<file path="config.mk">
export PLATFORM = ihp-sg13g2
export DESIGN_NAME = prng_byte_packer_flat
export DESIGN_NICKNAME = d
export VERILOG_FILES = /design/src/rtl/prng_pkg.sv /design/src/rtl/prng_byte_packer_if.sv /design/src/rtl/prng_sync_fifo.sv /design/src/rtl/prng_byte_packer.sv /design/src/flat_wrapper.sv
export SDC_FILE = /design/constraint.sdc
export NUM_CORES = 1
export LEC_CHECK = 0
export BUFFER_PORTS_ARGS = -buffer_cell sg13g2_buf_2
export CAP_MARGIN = 20
export CORE_UTILIZATION = 53
export DETAILED_ROUTE_END_ITERATION = 10
export HOLD_SLACK_MARGIN = 0.05
export PLACE_DENSITY = 0.77
export SYNTH_ARGS = -nofsm -noshare
export SYNTH_HDL_FRONTEND = slang
export SYNTH_SLANG_ARGS = --single-unit
</file>
<file path="constraint.sdc">
create_clock -name clk -period 1.25 [get_ports clk]
set_clock_uncertainty 0.15 [all_clocks]
set_input_delay 0.125 -clock clk [delete_from_list [all_inputs] [get_ports clk]]
set_output_delay 0.125 -clock clk [all_outputs]
set_load 0.005 [all_outputs]
</file>
<file path="src/rtl/prng_pkg.sv">
// Shared types and constants for the PRNG output path (packer, FIFO, later UART-out).
package prng_pkg;
    localparam int BYTE_W = 8;
    localparam logic [BYTE_W-1:0] DROP_CNT_MAX = 8'hFF;
    typedef logic [BYTE_W-1:0] byte_t;
endpackage

</file>
<file path="src/rtl/prng_byte_packer_if.sv">
// Byte stream from the packer to the output mux: valid/ready with a combinational head byte.
interface prng_byte_packer_if;
    import prng_pkg::*;

    byte_t byte_out;
    logic  byte_valid;
    logic  byte_ready;

    modport master (output byte_out, output byte_valid, input byte_ready);
    modport slave  (input byte_out, input byte_valid, output byte_ready);
endinterface

</file>
<file path="src/rtl/prng_sync_fifo.sv">
// Small synchronous FIFO with explicit occupancy counter and first-word-fall-through read.
module prng_sync_fifo
    import prng_pkg::*;
#(
    parameter int DEPTH = 4,
    localparam int LVL_W = $clog2(DEPTH) + 1
) (
    input  logic             clk,
    input  logic             rst,
    input  logic             clr,
    input  logic             push,
    input  logic             pop,
    input  byte_t            din,
    output byte_t            dout,
    output logic [LVL_W-1:0] level,
    output logic             full,
    output logic             empty
);
    localparam int PTR_W = $clog2(DEPTH);

    byte_t            mem [DEPTH];
    logic [PTR_W-1:0] wptr;
    logic [PTR_W-1:0] rptr;

    assign dout  = mem[rptr];
    assign full  = (level == LVL_W'(DEPTH));
    assign empty = (level == '0);

    // Caller guarantees push only when not full or when popping in the same cycle;
    // in that case wptr==rptr and the head being popped is the slot overwritten.
    always_ff @(posedge clk) begin
        if (rst) begin
            wptr  <= '0;
            rptr  <= '0;
            level <= '0;
            for (int i = 0; i < DEPTH; i++) mem[i] <= '0;
        end else if (clr) begin
            wptr  <= '0;
            rptr  <= '0;
            level <= '0;
        end else begin
            if (push) begin
                mem[wptr] <= din;
                wptr      <= wptr + PTR_W'(1);
            end
            if (pop) rptr <= rptr + PTR_W'(1);
            case ({push, pop})
                2'b10:   level <= level + LVL_W'(1);
                2'b01:   level <= level - LVL_W'(1);
                default: level <= level;
            endcase
        end
    end
endmodule

</file>
<file path="src/rtl/prng_byte_packer.sv">
// Packs the 1-bit PRNG stream LSB-first into bytes, queues them, and counts overflow drops.
module prng_byte_packer
    import prng_pkg::*;
#(
    parameter int DEPTH = 4,
    localparam int LVL_W = $clog2(DEPTH) + 1
) (
    input  logic                       clk,
    input  logic                       rst,
    input  logic                       bit_in,
    input  logic                       bit_valid,
    input  logic                       flush,
    prng_byte_packer_if.master         bus,
    output logic [LVL_W-1:0]           level,
    output logic                       drop_pulse,
    output byte_t                      drop_cnt
);
    // Only the upper 7 bits are ever needed: the 8th bit goes straight into the pushed byte.
    logic [BYTE_W-1:1] sr;
    logic [2:0]        bcnt;
    byte_t             sr_nxt;
    logic              push_req;
    logic              push;
    logic              pop;
    logic              drop;
    logic              full;
    logic              empty;

    assign sr_nxt   = {bit_in, sr};
    assign push_req = bit_valid && (bcnt == 3'd7) && !flush;
    assign pop      = bus.byte_valid && bus.byte_ready && !flush;
    assign push     = push_req && (!full || pop);
    assign drop     = push_req && !push;

    assign bus.byte_valid = !empty;

    prng_sync_fifo #(.DEPTH(DEPTH)) u_fifo (
        .clk   (clk),
        .rst   (rst),
        .clr   (flush),
        .push  (push),
        .pop   (pop),
        .din   (sr_nxt),
        .dout  (bus.byte_out),
        .level (level),
        .full  (full),
        .empty (empty)
    );

    always_ff @(posedge clk) begin
        if (rst) begin
            sr         <= '0;
            bcnt       <= '0;
            drop_pulse <= 1'b0;
            drop_cnt   <= '0;
        end else begin
            drop_pulse <= drop;
            if (drop && drop_cnt != DROP_CNT_MAX) drop_cnt <= drop_cnt + 8'd1;
            if (flush) begin
                sr   <= '0;
                bcnt <= '0;
            end else if (bit_valid) begin
                sr   <= sr_nxt[BYTE_W-1:1];
                bcnt <= bcnt + 3'd1;
            end
        end
    end
endmodule

</file>
<file path="src/flat_wrapper.sv">
// flat-port wrapper written by rule: the top's interface ports become plain ports
module prng_byte_packer_flat import prng_pkg::*;
#(
    parameter int DEPTH = 4,
    localparam int LVL_W = $clog2(DEPTH) + 1
)
  (clk, rst, bit_in, bit_valid, flush, level, drop_pulse, drop_cnt, bus_byte_out, bus_byte_valid, bus_byte_ready);
  prng_byte_packer_if bus_i ();
  input  logic clk;
  input  logic rst;
  input  logic bit_in;
  input  logic bit_valid;
  input  logic flush;
  output logic [LVL_W-1:0] level;
  output logic drop_pulse;
  output byte_t drop_cnt;
  output wire logic [$bits(bus_i.byte_out)-1:0] bus_byte_out;
  output wire logic [$bits(bus_i.byte_valid)-1:0] bus_byte_valid;
  input wire logic [$bits(bus_i.byte_ready)-1:0] bus_byte_ready;
  assign bus_byte_out = bus_i.byte_out;
  assign bus_byte_valid = bus_i.byte_valid;
  assign bus_i.byte_ready = bus_byte_ready;
  prng_byte_packer #(.DEPTH(DEPTH)) u_core (.clk(clk), .rst(rst), .bit_in(bit_in), .bit_valid(bit_valid), .flush(flush), .bus(bus_i), .level(level), .drop_pulse(drop_pulse), .drop_cnt(drop_cnt));
endmodule
</file>
; ---- Yosys cells after proc, flatten, opt, wreduce, memory -nomap -nowiden
; Memories as Yosys holds them, arrays and structs flattened. A register that Yosys moved wholly into a read port is not among the register bits.
; Index checks and enable logic that the tools add are counted.
[totals]
ff_bits = 26
memories = 1
inputBits = 6
elab_cells = 47
ram_bits = 32
[op_classes]
add_sub_neg = 6
n_eq_ne = 5
n_reduce_logical = 16
muxes = 12
[memory_table]
columns = memory, words, word_bits, rd, rd_ports_with_merged_regs, write_ports, line_no
row1 = u_core.u_fifo.mem, 4, 8, 1, 1, 4, prng_sync_fifo.sv:21  ; byte_t mem [DEPTH];
[op_table]
columns = op, count
row1 = 8-bit by 1-bit adder with 8-bit output (second input constant), 1
row2 = 8-bit 2-to-1 mux, 1
row3 = 8-bit != test (second input constant), 1
row4 = 8-bit OR reduction, 1
row5 = 1-bit logical AND, 7
row6 = 1-bit 2-to-1 mux, 7
row7 = 3-bit by 1-bit adder with 3-bit output (second input constant), 2
row8 = 3-bit == test (second input constant), 2
row9 = 2-bit 2-to-1 mux, 3
row10 = 3-bit one-hot mux with 2 select lines, 1
row11 = 2-bit by 1-bit adder with 2-bit output (second input constant), 2
row12 = 1-bit logical NOT, 4
row13 = 3-bit logical NOT, 1
row14 = 3-bit by 1-bit subtractor with 3-bit output (second input constant), 1
row15 = 2-bit by 1-bit == test with 1-bit output (second input constant), 1
row16 = 2-bit == test (second input constant), 1
row17 = 2-bit nonzero test, 1
row18 = 2-bit OR reduction, 1
row19 = 1-bit logical OR, 1

; ---- Depth between registers and ports, before layout
; Gate-level depths: netlist of run 1.
[logic_depth]
depth_word = 12
depth_mapped = 7

; ---- Modules after synthesis
; Synthesis of run 1 repeated with hierarchy kept, for this count alone.
[unflattened]
hier_cells = 263
hier_area_um2 = 5397.8
[modules_own_cells]
columns = module, seq_area_each_um2, cells_each, area_each_um2, instances
row1 = prng_sync_fifo, 2008.5, 163, 3719.5, 1
row2 = prng_byte_packer, 930.8, 100, 1678.3, 1

; ---- Worst setup path before layout of run 1
; Ideal clock, no wire load.
[synth_path]
path_kind = register -> register
startpoint = register u_core.u_fifo.level[2]
endpoint = memory u_core.u_fifo.mem[0][1] (netlist name)
required_ns = 0.978
period_less_slack_ns = 1.214
t_arrival_ns = 0.942
n_path_buf = 2
slack_ns = 0.036
path_stages_with_launch = 7
path_cell_list = dfrbpq_1 > nand2b_1 > or3_1 > buf_2 > nand3_1 > buf_4 > mux2_1
[synth_lines]
columns = item, line_no
row1 = "start, declared", prng_sync_fifo.sv:15  ; output logic [LVL_W-1:0] level,
row2 = "start signal, assigned", prng_sync_fifo.sv:48  ; 2'b10: level <= level + LVL_W'(1);
row3 = "start signal, assigned", prng_sync_fifo.sv:49  ; 2'b01: level <= level - LVL_W'(1);
row4 = "start signal, assigned", prng_sync_fifo.sv:50  ; default: level <= level;
row5 = "end, declared", prng_sync_fifo.sv:21

==> results of run 1 <==
==> cell type report <==
type,instances,area share (%)
flip-flops and latches,60,41.1
multi-input cells,208,33.1
repair buffers,89,13.5
tie cells,60,6.07
clock buffers,17,5.47
inverters,6,0.455
clock inverters,4,0.304
==> how the worst min path moves through the flow <==
stage | start | endpoint | cells past startpoint
3_3_place_gp | u_core.u_fifo.mem[3][7] | u_core.u_fifo.mem[3][7] | 2
6_report | bit_valid | u_core.u_fifo.mem[2][2] | 7
2_1_floorplan | bit_in | u_core.sr[7] | 2
3_5_place_dp | u_core.u_fifo.mem[3][2] | u_core.u_fifo.mem[3][2] | 2
5_1_grt | bit_valid | u_core.u_fifo.mem[2][3] | 7
4_1_cts | bit_valid | u_core.u_fifo.mem[1][2] | 7
==> power breakdown <==
| part | internal [mW] | switching, mW |
|---|---|---|
| Clock | 0.971 | 0.545 |
| Sequential | 2.60 | 0.00309 |
| Combinational | 0.0353 | 0.0609 |
| Total | 3.61 | 0.609 |
==> cell families (layout without fill, tap and decap cells) <==
| family | after synthesis | count (layout) | synth area share [%] |
|---|---|---|---|
| and+or+nand+nor | 116 | 116 | 20.3 |
| AOI/OAI and AO/OA | 67 | 67 | 11.1 |
| DFF | 60 | 60 | 52.4 |
| buffers and inverters | 33 | 116 | 5.56 |
| muxes | 19 | 19 | 8.99 |
| xor gates and xnor gates | 6 | 6 | 1.55 |
| other | 1 | 60 | 0.129 |
==> state kept, by name, summed over array words and instances (netlist names), named ones only <==
signal	count
u_core.u_fifo.level	3
u_core.u_fifo.wptr	2
u_core.bcnt	3
u_core.u_fifo.rptr	2
u_core.sr	7
u_core.u_fifo.mem	32
u_core.drop_cnt	8
u_core.drop_pulse	1
==> synth_stat cells (5+ instances only) <==
cell      instances  share of area [%]
a21oi_1          38                6.1
buf_1            12                1.6
buf_2             8                1.3
buf_4             5                1.3
dfrbpq_1         60                 52
inv_1             6               0.58
mux2_1           11                3.6
mux4_1            8                5.4
nand2_1          11                1.4
nand2b_1         10                1.6
nand3_1          31                5.0
nand4_1          12                2.3
nor2_1            9                1.2
nor2b_1          14                2.3
nor3_1            6               0.97
o21ai_1          26                4.2
==> tightest hold or removal path, stage by stage <==
cell and delay, ns:
buf_2 0.08, nand4_1 0.04, buf_2 0.10, nor4_2 0.05, buf_8 0.09, nand3_1 0.05, a21oi_1 0.05
==> routing by layer <==
metal | vias up | GRT usage, % | share of wire, %
Metal2 | 1190 | 21.0 | 55
Metal3 | 89 | 11.6 | 40
Metal5 | - | 0 | 0
Metal4 | 0 | 0.194 | 5.0
Metal1 | 1366 | - | -
==> through the flow <==
step / cells / setup WS (ns)
after floorplan: 361 / 0.0360
after global placement: 408 / 0.0402
after detailed placement: 408 / 0.00218
after CTS: 437 / -0.00616
after global routing: 444 / -0.0614
final: 444 / -0.00184
==> repair_timing <==
item | CTS | global route
endpoints found under the setup margin | 10 | 49
hold buffers | 8 | 0
setup buffers | 0 | 7
pin swaps | 0 | 3
gates resized for setup | 5 | 17
hold endpoints to repair | 26 | 0
==> metrics, run 1 <==
status=complete, but fails checks; violated checks=fanout limit, setup timing; worst hold path type=input pin to register; Reg clk slew, reported paths=0.03 ns; Max IR drop VDD=5.61 mV; crit-path leading delay family=multiplexers; antenna viol nets, final=0; Die Wd=138 um; critical-path maximum fanout=8; final worst setup slack=-0.00184 ns; Worst path max stage delay=0.25 ns; Cell Pwr Density=588 nW/um2; CTS root buffer=buf_4; 1st-iter DRT viols=207; fin nets=448; vias per inst=5.96; Routed Metal2 length=5.72 mm; post-DR wirelength/cell=23.6 um; Leak=225 nW; Residual DRC=0; Yosys warnings=1; CP Buf/Inv Count=2; largest net degree at the start of global routing=17; Total GRT Usage=7.89%; Reg2Reg Depth=7; worst path cell trace=buf_8 > mux4_1 > buf_2; Max-slew headroom=92.4%; Mapped Cells=302; RSZ-0062 raised after global routing=true; die height=138 um; Die Area=19000 um2; initial antenna violation count=0; Worst EP required=0.98 ns; fin crit share=100%; Metal4 WL post-DR=527 um; fraction of layout cells with a size suffix above 1=18.9%; Slew Limit Fails=0; grt ovf=0; vias in the first global route=2675; TritonCTS clock tree=built; final core utilization=71.4%; commonest non-fill, non-tap cell in the layout=tiehi; tap cell count=0; post-synthesis average cell area=18.6 um2; final setup TNS=-0.00184 ns; Post-DP Area=6500 um2; RR Endpoint=u_core.u_fifo.mem[1][4]; hold slack=0.145 ns; drt first pass iters=4; register bit total from synthesis=60; Initial Util=55.8%; Critical Path Sink Type=primary output; filler cell count=455; max-fanout violation count=1; fin area=7170 um2; GP Congestion=0.452; Worst path depth=3; core area=10000 um2; worst slew pin tran=0.191 ns; Layout area overhead=27.8%; io pins=27; port bufs=26; Netlist cell types=33; CTS buffer count=17; clock buffer depth=2; final hold violation count=0; Antenna Cells=0; CTS Sinks=60; Worst-Skew Late Latency=0.33 ns; Worst Setup EP=bus_byte_out[3]; detailed placement HPWL=7.52 mm; reg2reg start=u_core.bcnt[1]; Main synth FF type=dfrbpq_1; most frequent cells in the layout=tiehi, dfrbpq_1, a21oi_1, buf_2, nand3_1; Seq. cell area=2950 um2; Overall Power=4.22 mW; Setup CP Type=register to primary output; Peak Freq=0.799 GHz; Vias=2645; Critical Path Source Type=register; footprint of the multi-input gates=2370 um2; min Tclk post-route=1.25 ns; Maximum Capacitance Violations=0; Worst path slowest cell=mux4_1; htree depth=4; routed wl Metal3=4.24 mm; Post-Syn Area=5610 um2; Critical Path AT=0.98 ns; Worst R2R Setup Slack=0.02 ns; first-pass GRT wire length=16.9 mm; Setup-failing EPs final=1; row count=26; sequential area share after synthesis=52.4%; final wirelength=10.5 mm
Power figures use the tool's default switching activity.
==> run 2: changes to the inputs <==
--- a/config.mk
+++ b/config.mk
@@ -8,6 +8,7 @@
 export BUFFER_PORTS_ARGS = -buffer_cell sg13g2_buf_2
 export CAP_MARGIN = 20
 export CORE_UTILIZATION = 53
+export CTS_BUF_LIST = sg13g2_buf_16
 export DETAILED_ROUTE_END_ITERATION = 10
 export HOLD_SLACK_MARGIN = 0.05
 export PLACE_DENSITY = 0.77
==> run 2 against run 1 <==
The run still ends with fanout limit, setup timing unresolved. Worst hold slack got worse by 0.071 ns. Clock-buffer cell count unchanged. Via count decreased by 0.42%. Wire length increased by 4.2%. Clock power increased by 75%. Fmax decreased by 2.8%. Die area unchanged. Global-route usage increased by 0.32 points. Critical endpoint is now u_core.u_fifo.mem[3][2]. Highest routed layer is now Metal5.
==> metrics, run 2 (synthesized netlist as in run 1, its figures left out) <==
status=complete, but fails checks (unchanged); violated checks=fanout limit, setup timing (unchanged); final worst setup slack=-0.0383 ns (was -0.00184 ns); Comb pwr share=1.7% (was 2.3%); max reg flops=32 (unchanged); commonest non-fill, non-tap cell in the layout=tiehi (unchanged); Die Wd=138 um (unchanged); CTS root buffer=buf_16 (was buf_4); register name with the most flops=u_core.u_fifo.mem (unchanged); Peak Freq=0.776 GHz (was 0.799 GHz); initial antenna violation count=0 (unchanged); row count=26 (unchanged); core area=10000 um2 (unchanged); Sequential Power Share=48.7% (was 61.8%); CTS buffer count=17 (unchanged); final hold violation count=0 (unchanged); largest net degree at the start of global routing=17 (unchanged); CTS Sinks=60 (unchanged); vias in the first global route=2684 (was 2675); filler cell count=401 (was 455); hold slack=0.0737 ns (was 0.145 ns); Worst Setup SP=u_core.bcnt[0]; vias per inst=5.99 (was 5.96); Metal4 WL post-DR=575 um (was 527 um); Max IR drop VDD=6.76 mV (was 5.61 mV); Critical Path AT=1.22 ns (was 0.98 ns); worst slew pin tran=0.316 ns (was 0.191 ns); Antenna Cells=0 (unchanged); final core utilization=74.3% (was 71.4%); Maximum Capacitance Violations=0 (unchanged); critical-path maximum fanout=8 (unchanged); Worst path max stage delay=0.20 ns (was 0.25 ns); Net Sw Frac=14.2% (was 14.4%); most frequent cells in the layout=tiehi, dfrbpq_1, a21oi_1, buf_2, buf_1 (was tiehi, dfrbpq_1, a21oi_1, buf_2, nand3_1); Layout area overhead=33.1% (was 27.8%); routed wl Metal3=4.29 mm (was 4.24 mm); Vias=2634 (was 2645); grt ovf=0 (unchanged); detailed placement HPWL=7.52 mm (unchanged); Critical Path Sink Type=register (was primary output); TritonCTS clock tree=built (unchanged); placed insts=408 (unchanged); worst path cell trace=nand4_1 > buf_2 > buf_1 > nor3_2 > buf_8 > nand3_1 > a21oi_1 (was buf_8 > mux4_1 > buf_2); Max-slew headroom=87.4% (was 92.4%); htree depth=4 (unchanged); RSZ-0062 raised after global routing=true (unchanged); Worst-Skew Late Latency=0.21 ns (was 0.33 ns); Residual DRC=0 (unchanged); fraction of layout cells with a size suffix above 1=17.7% (was 18.9%); drt first pass iters=4 (unchanged); fin nets=444 (was 448); post-DR wirelength/cell=24.8 um (was 23.6 um); 1st-iter DRT viols=244 (was 207); Internal=4.60 mW (was 3.61 mW); Leak=223 nW (was 225 nW); top flop regs=u_core.u_fifo.mem (32), u_core.drop_cnt (8), u_core.sr (7) (unchanged); Critical Path Source Type=register (unchanged); worst hold path type=input pin to register (unchanged); antenna viol nets, final=0 (unchanged); first-pass GRT wire length=17.5 mm (was 16.9 mm); port bufs=26 (unchanged); Total GRT Usage=8.21% (was 7.89%); Place WS=0.00218 ns (unchanged); die height=138 um (unchanged); clock buffer depth=2 (unchanged); Die Area=19000 um2 (unchanged); Net Sw Power=761 uW (was 609 uW); Setup-failing EPs final=2 (was 1); fin area=7470 um2 (was 7170 um2); io pins=27 (unchanged); Setup CP Type=register to register (was register to primary output); Post-DP Area=6500 um2 (unchanged); Initial Util=55.8% (unchanged); final wirelength=10.9 mm (was 10.5 mm); GP Congestion=0.452 (unchanged); tap cell count=0 (unchanged); max-fanout violation count=1 (unchanged); Slew Limit Fails=0 (unchanged); fin crit share=103% (was 100%); hold_sp=flush (was bit_valid); Worst EP required=1.18 ns (was 0.98 ns); Worst path slowest cell=dfrbpq_2 (was mux4_1); Routed Metal2 length=6.04 mm (was 5.72 mm); Non-Filler Instances=440 (was 444); reg2reg start=u_core.bcnt[0] (was u_core.bcnt[1]); Cell Pwr Density=718 nW/um2 (was 588 nW/um2); share of power burned in the clock network=49.6% (was 35.9%); min Tclk post-route=1.29 ns (was 1.25 ns); Reg clk slew, reported paths=0.02 ns (was 0.03 ns)
run 2: cell count changes in the layout (fill, tap and decap cells not counted), moves of 2 or more:
cell,change
dfrbpq_1,+2
dfrbpq_2,-2
buf_16,+17
dlygate4sd3_1,-4
buf_2,-3
buf_8,-16
buf_1,+4
run 2: worst max-delay path: cells and delay by family (launching register included):
| family | cells | cell delay [ns] |
|---|---|---|
| simple gates | 3 | 0.39 |
| buf+inv | 3 | 0.33 |
| flops | 1 | 0.20 |
| compound gates | 1 | 0.09 |
run 2: layout make-up:
| class | count | area, um2 | share of cell area [%] |
|---|---|---|---|
| repair buffers | 85 | 889 | 11.9 |
| tie cells | 60 | 435 | 5.83 |
| inverters | 6 | 32.7 | 0.437 |
| clock buffers | 17 | 771 | 10.3 |
| flip-flops and latches | 60 | 2940 | 39.4 |
| multi-input cells | 208 | 2370 | 31.8 |
| clock inverters | 4 | 21.8 | 0.292 |
run 2: layer usage:
| metal | part of all wire (%) | vias to the layer above | GRT usage (%) |
|---|---|---|---|
| Metal1 | - | 1360 | - |
| Metal2 | 55 | 1186 | 22.8 |
| Metal3 | 39 | 86 | 11.2 |
| Metal4 | 5.3 | 2 | 0.291 |
| Metal5 | 0.11 | - | 0 |
run 2: path summary, 6_finish.rpt:
kind	endpoint	slack (ns)	cells past startpoint
setup reg to reg	u_core.u_fifo.mem[3][2]	-0.04	7
setup / recovery	u_core.u_fifo.mem[3][2]	-0.04	7
hold / removal	u_core.drop_pulse	0.07	4
hold reg to reg	u_core.u_fifo.mem[3][5]	0.16	2
run 2: what timing repair did:
action,4_1_cts,5_1_grt
endpoints found under the hold margin,8,0
gates cloned,0,0
gates resized for setup,7,5
hold buffers,3,0
setup buffers,2,6
endpoints found under the setup margin,14,36
pin swaps,12,21
run 2: through the flow:
stage | power [mW] | TNS [ns]
global placement | 2.70 | 0
detailed placement | 2.71 | 0
finish | 5.36 | -0.0576
CTS | 5.37 | -0.154
global route | 5.48 | -1.34
floorplan | 2.69 | 0
run 2: power by group through the flow:
| stage | Sequential [mW] | Combinational, mW | Clock [mW] |
|---|---|---|---|
| floorplan | 2.63 | 0.0585 | 0 |
| global placement | 2.63 | 0.0742 | 0 |
| detailed placement | 2.63 | 0.0757 | 0 |
| CTS | 2.61 | 0.0827 | 2.68 |
| global route | 2.61 | 0.101 | 2.77 |
| finish | 2.61 | 0.0895 | 2.66 |
==> run 3: changes to the inputs <==
--- a/config.mk
+++ b/config.mk
@@ -7,11 +7,11 @@
 export LEC_CHECK = 0
 export BUFFER_PORTS_ARGS = -buffer_cell sg13g2_buf_2
 export CAP_MARGIN = 20
-export CORE_UTILIZATION = 53
+export CORE_UTILIZATION = 45
 export CTS_BUF_LIST = sg13g2_buf_16
 export DETAILED_ROUTE_END_ITERATION = 10
 export HOLD_SLACK_MARGIN = 0.05
-export PLACE_DENSITY = 0.77
+export PLACE_DENSITY = 0.67
 export SYNTH_ARGS = -nofsm -noshare
 export SYNTH_HDL_FRONTEND = slang
 export SYNTH_SLANG_ARGS = --single-unit
==> run 3 against run 2 <==
The run ends with fanout limit unresolved. Sequential share of layout area up 0.27 points. Clock-buffer cell count unchanged. Die area up 13%. Critical endpoint is now u_core.drop_cnt[1]. Largest cell class unchanged.
==> metrics, run 3 (synthesized netlist as in run 1, its figures left out) <==
post-DR wirelength/cell=24.2 um (was 24.8 um); share of power burned in the clock network=49.9% (was 49.6%); clock buffer depth=2 (unchanged); worst slew pin tran=0.305 ns (was 0.316 ns); Antenna Cells=0 (unchanged); Hold EP=u_core.drop_pulse (unchanged); first-pass GRT wire length=16.7 mm (was 17.5 mm); Die Wd=147 um (was 138 um); Critical Path Source Type=register (unchanged); DR top layer=Metal4 (was Metal5); final wirelength=10.7 mm (was 10.9 mm); commonest non-fill, non-tap cell in the layout=tiehi (unchanged); Max IR drop VDD=5.07 mV (was 6.76 mV); Worst-Skew Late Latency=0.21 ns (about the same); Layout area overhead=32.2% (was 33.1%); Net Sw Frac=14.6% (was 14.2%); fraction of layout cells with a size suffix above 1=16.7% (was 17.7%); reg2reg start=u_core.u_fifo.level[0] (was u_core.bcnt[0]); grt ovf=0 (unchanged); Setup CP Type=register to register (unchanged); port bufs=26 (unchanged); htree depth=4 (unchanged); largest net degree at the start of global routing=17 (unchanged); RR Endpoint=u_core.drop_cnt[1] (was u_core.u_fifo.mem[3][2]); Reg clk slew, reported paths=0.02 ns (about the same); io pins=27 (unchanged); Critical Path AT=1.16 ns (was 1.22 ns); Leak=353 nW (was 223 nW); Worst path max stage delay=0.19 ns (was 0.20 ns); initial antenna violation count=0 (unchanged); Slew Limit Fails=0 (unchanged); Sequential Power Share=48.5% (was 48.7%); Residual DRC=0 (unchanged); routed wl Metal3=4.58 mm (was 4.29 mm); max-fanout violation count=1 (unchanged); hold path depth=4 (unchanged); Worst EP required=1.19 ns (was 1.18 ns); CTS root buffer=buf_16 (unchanged); fin crit share=97.3% (was 103%); Comb pwr share=1.6% (was 1.7%); Die Area=21500 um2 (was 19000 um2); GP Congestion=0.452 (unchanged); CTS buffer count=17 (unchanged); TritonCTS clock tree=built (unchanged); top flop regs=u_core.u_fifo.mem (32), u_core.drop_cnt (8), u_core.sr (7) (unchanged); Metal4 WL post-DR=449 um (was 575 um); Worst path slowest cell=nor3_2 (was dfrbpq_2); most frequent cells in the layout=tiehi, dfrbpq_1, buf_1, a21oi_1, buf_2 (was tiehi, dfrbpq_1, a21oi_1, buf_2, buf_1); Peak Freq=0.822 GHz (was 0.776 GHz); violated checks=fanout limit (was fanout limit, setup timing); final core utilization=60.7% (was 74.3%); drt first pass iters=4 (unchanged); status=complete, but fails checks (unchanged); fin nets=448 (was 444); critical-path maximum fanout=4 (was 8); core area=12200 um2 (was 10000 um2); Reg2Reg Depth=5 (was 7); Cell Pwr Density=726 nW/um2 (was 718 nW/um2); die height=147 um (was 138 um); vias per inst=5.96 (was 5.99); Initial Util=46.0% (was 55.8%); Vias=2645 (was 2634); tap cell count=0 (unchanged); Worst R2R Setup Slack=0.03 ns (was -0.04 ns); Routed Metal2 length=5.72 mm (was 6.04 mm); worst path cell trace=nand2b_2 > nor3_2 > buf_1 > and4_1 > mux2_1 (was nand4_1 > buf_2 > buf_1 > nor3_2 > buf_8 > nand3_1 > a21oi_1); Setup-failing EPs final=0 (was 2); final hold violation count=0 (unchanged); min Tclk post-route=1.22 ns (was 1.29 ns); Max-slew headroom=87.8% (was 87.4%); Total GRT Usage=6.96% (was 8.21%); filler cell count=596 (was 401); hold_sp=flush (unchanged); Internal=4.60 mW (about the same); CTS Sinks=60 (unchanged); Overall Power=5.38 mW (was 5.36 mW); cts hold-fix bufs=2 (was 3); vias in the first global route=2617 (was 2684); row count=29 (was 26); Net Sw Power=784 uW (was 761 uW); worst hold path type=input pin to register (unchanged); Critical Path Sink Type=register (unchanged); detailed placement HPWL=7.44 mm (was 7.52 mm); 1st-iter DRT viols=216 (was 244); max reg flops=32 (unchanged); antenna viol nets, final=0 (unchanged); RSZ-0062 raised after global routing=true (unchanged); register name with the most flops=u_core.u_fifo.mem (unchanged); Maximum Capacitance Violations=0 (unchanged)
[run 3: worst max-delay path, delay by kind of cell (launching register included)]
kind          cells  cell delay (ns)
buf+inv           1             0.13
mux               1             0.17
simple gates      3             0.49
flops             1             0.17
[run 3: metal layers]
metal   vias to the layer above  track usage (%)
Metal5                        -                0
Metal3                       85             10.7
Metal1                     1367                -
Metal2                     1193             17.9
Metal4                        0                0
[run 3: worst max path at each step]
stage,start,end,slack (ns),cells after the start
floorplan,u_core.u_fifo.level[2],u_core.u_fifo.mem[0][1],0.04,6
finish,u_core.u_fifo.level[0],u_core.drop_cnt[1],0.03,5
detailed placement,u_core.u_fifo.level[0],u_core.u_fifo.mem[2][1],0.02,6
global placement,u_core.drop_cnt[3],u_core.drop_cnt[6],0.03,5
CTS,u_core.bcnt[1],u_core.u_fifo.mem[2][1],0.003,6
global route,u_core.u_fifo.level[0],u_core.drop_cnt[3],-0.03,5
[run 3: layout make-up]
type | count | area (um2) | area share, %
Clock buffer | 17 | 771 | 10.4
Clock inverter | 4 | 21.8 | 0.294
Inverter | 6 | 32.7 | 0.440
Multi-Input combinational cell | 208 | 2360 | 31.9
Sequential cell | 60 | 2940 | 39.7
Tie cell | 60 | 435 | 5.87
Timing Repair Buffer | 89 | 847 | 11.4
[run 3: metrics by stage]
stage | instances | worst slack (ns) | cell area [um2] | hold slack, ns | setup TNS (ns)
floorplan | 361 | 0.0360 | 6040 | 0.0808 | 0
global placement | 412 | 0.0347 | 6460 | 0.145 | 0
detailed placement | 412 | 0.0174 | 6460 | 0.146 | 0
CTS | 435 | 0.00349 | 7290 | 0.0265 | 0
global route | 444 | -0.0293 | 7420 | 0.0369 | -0.0532
finish | 444 | 0.0342 | 7420 | 0.0435 | 0
[run 3: timing repair]
action | in CTS | in global routing
setup buffers | 0 | 9
hold endpoints to repair | 7 | 1
gates resized for setup | 0 | 14
pin swaps | 1 | 9
setup endpoints to repair | 1 | 43
[run 3: power groups by stage]
| stage | registers, mW | logic (mW) | clock network [mW] |
|---|---|---|---|
| floorplan | 2.63 | 0.0585 | 0 |
| global placement | 2.63 | 0.0750 | 0 |
| detailed placement | 2.63 | 0.0762 | 0 |
| CTS | 2.61 | 0.0806 | 2.71 |
| global route | 2.61 | 0.0960 | 2.80 |
| finish | 2.61 | 0.0852 | 2.69 |
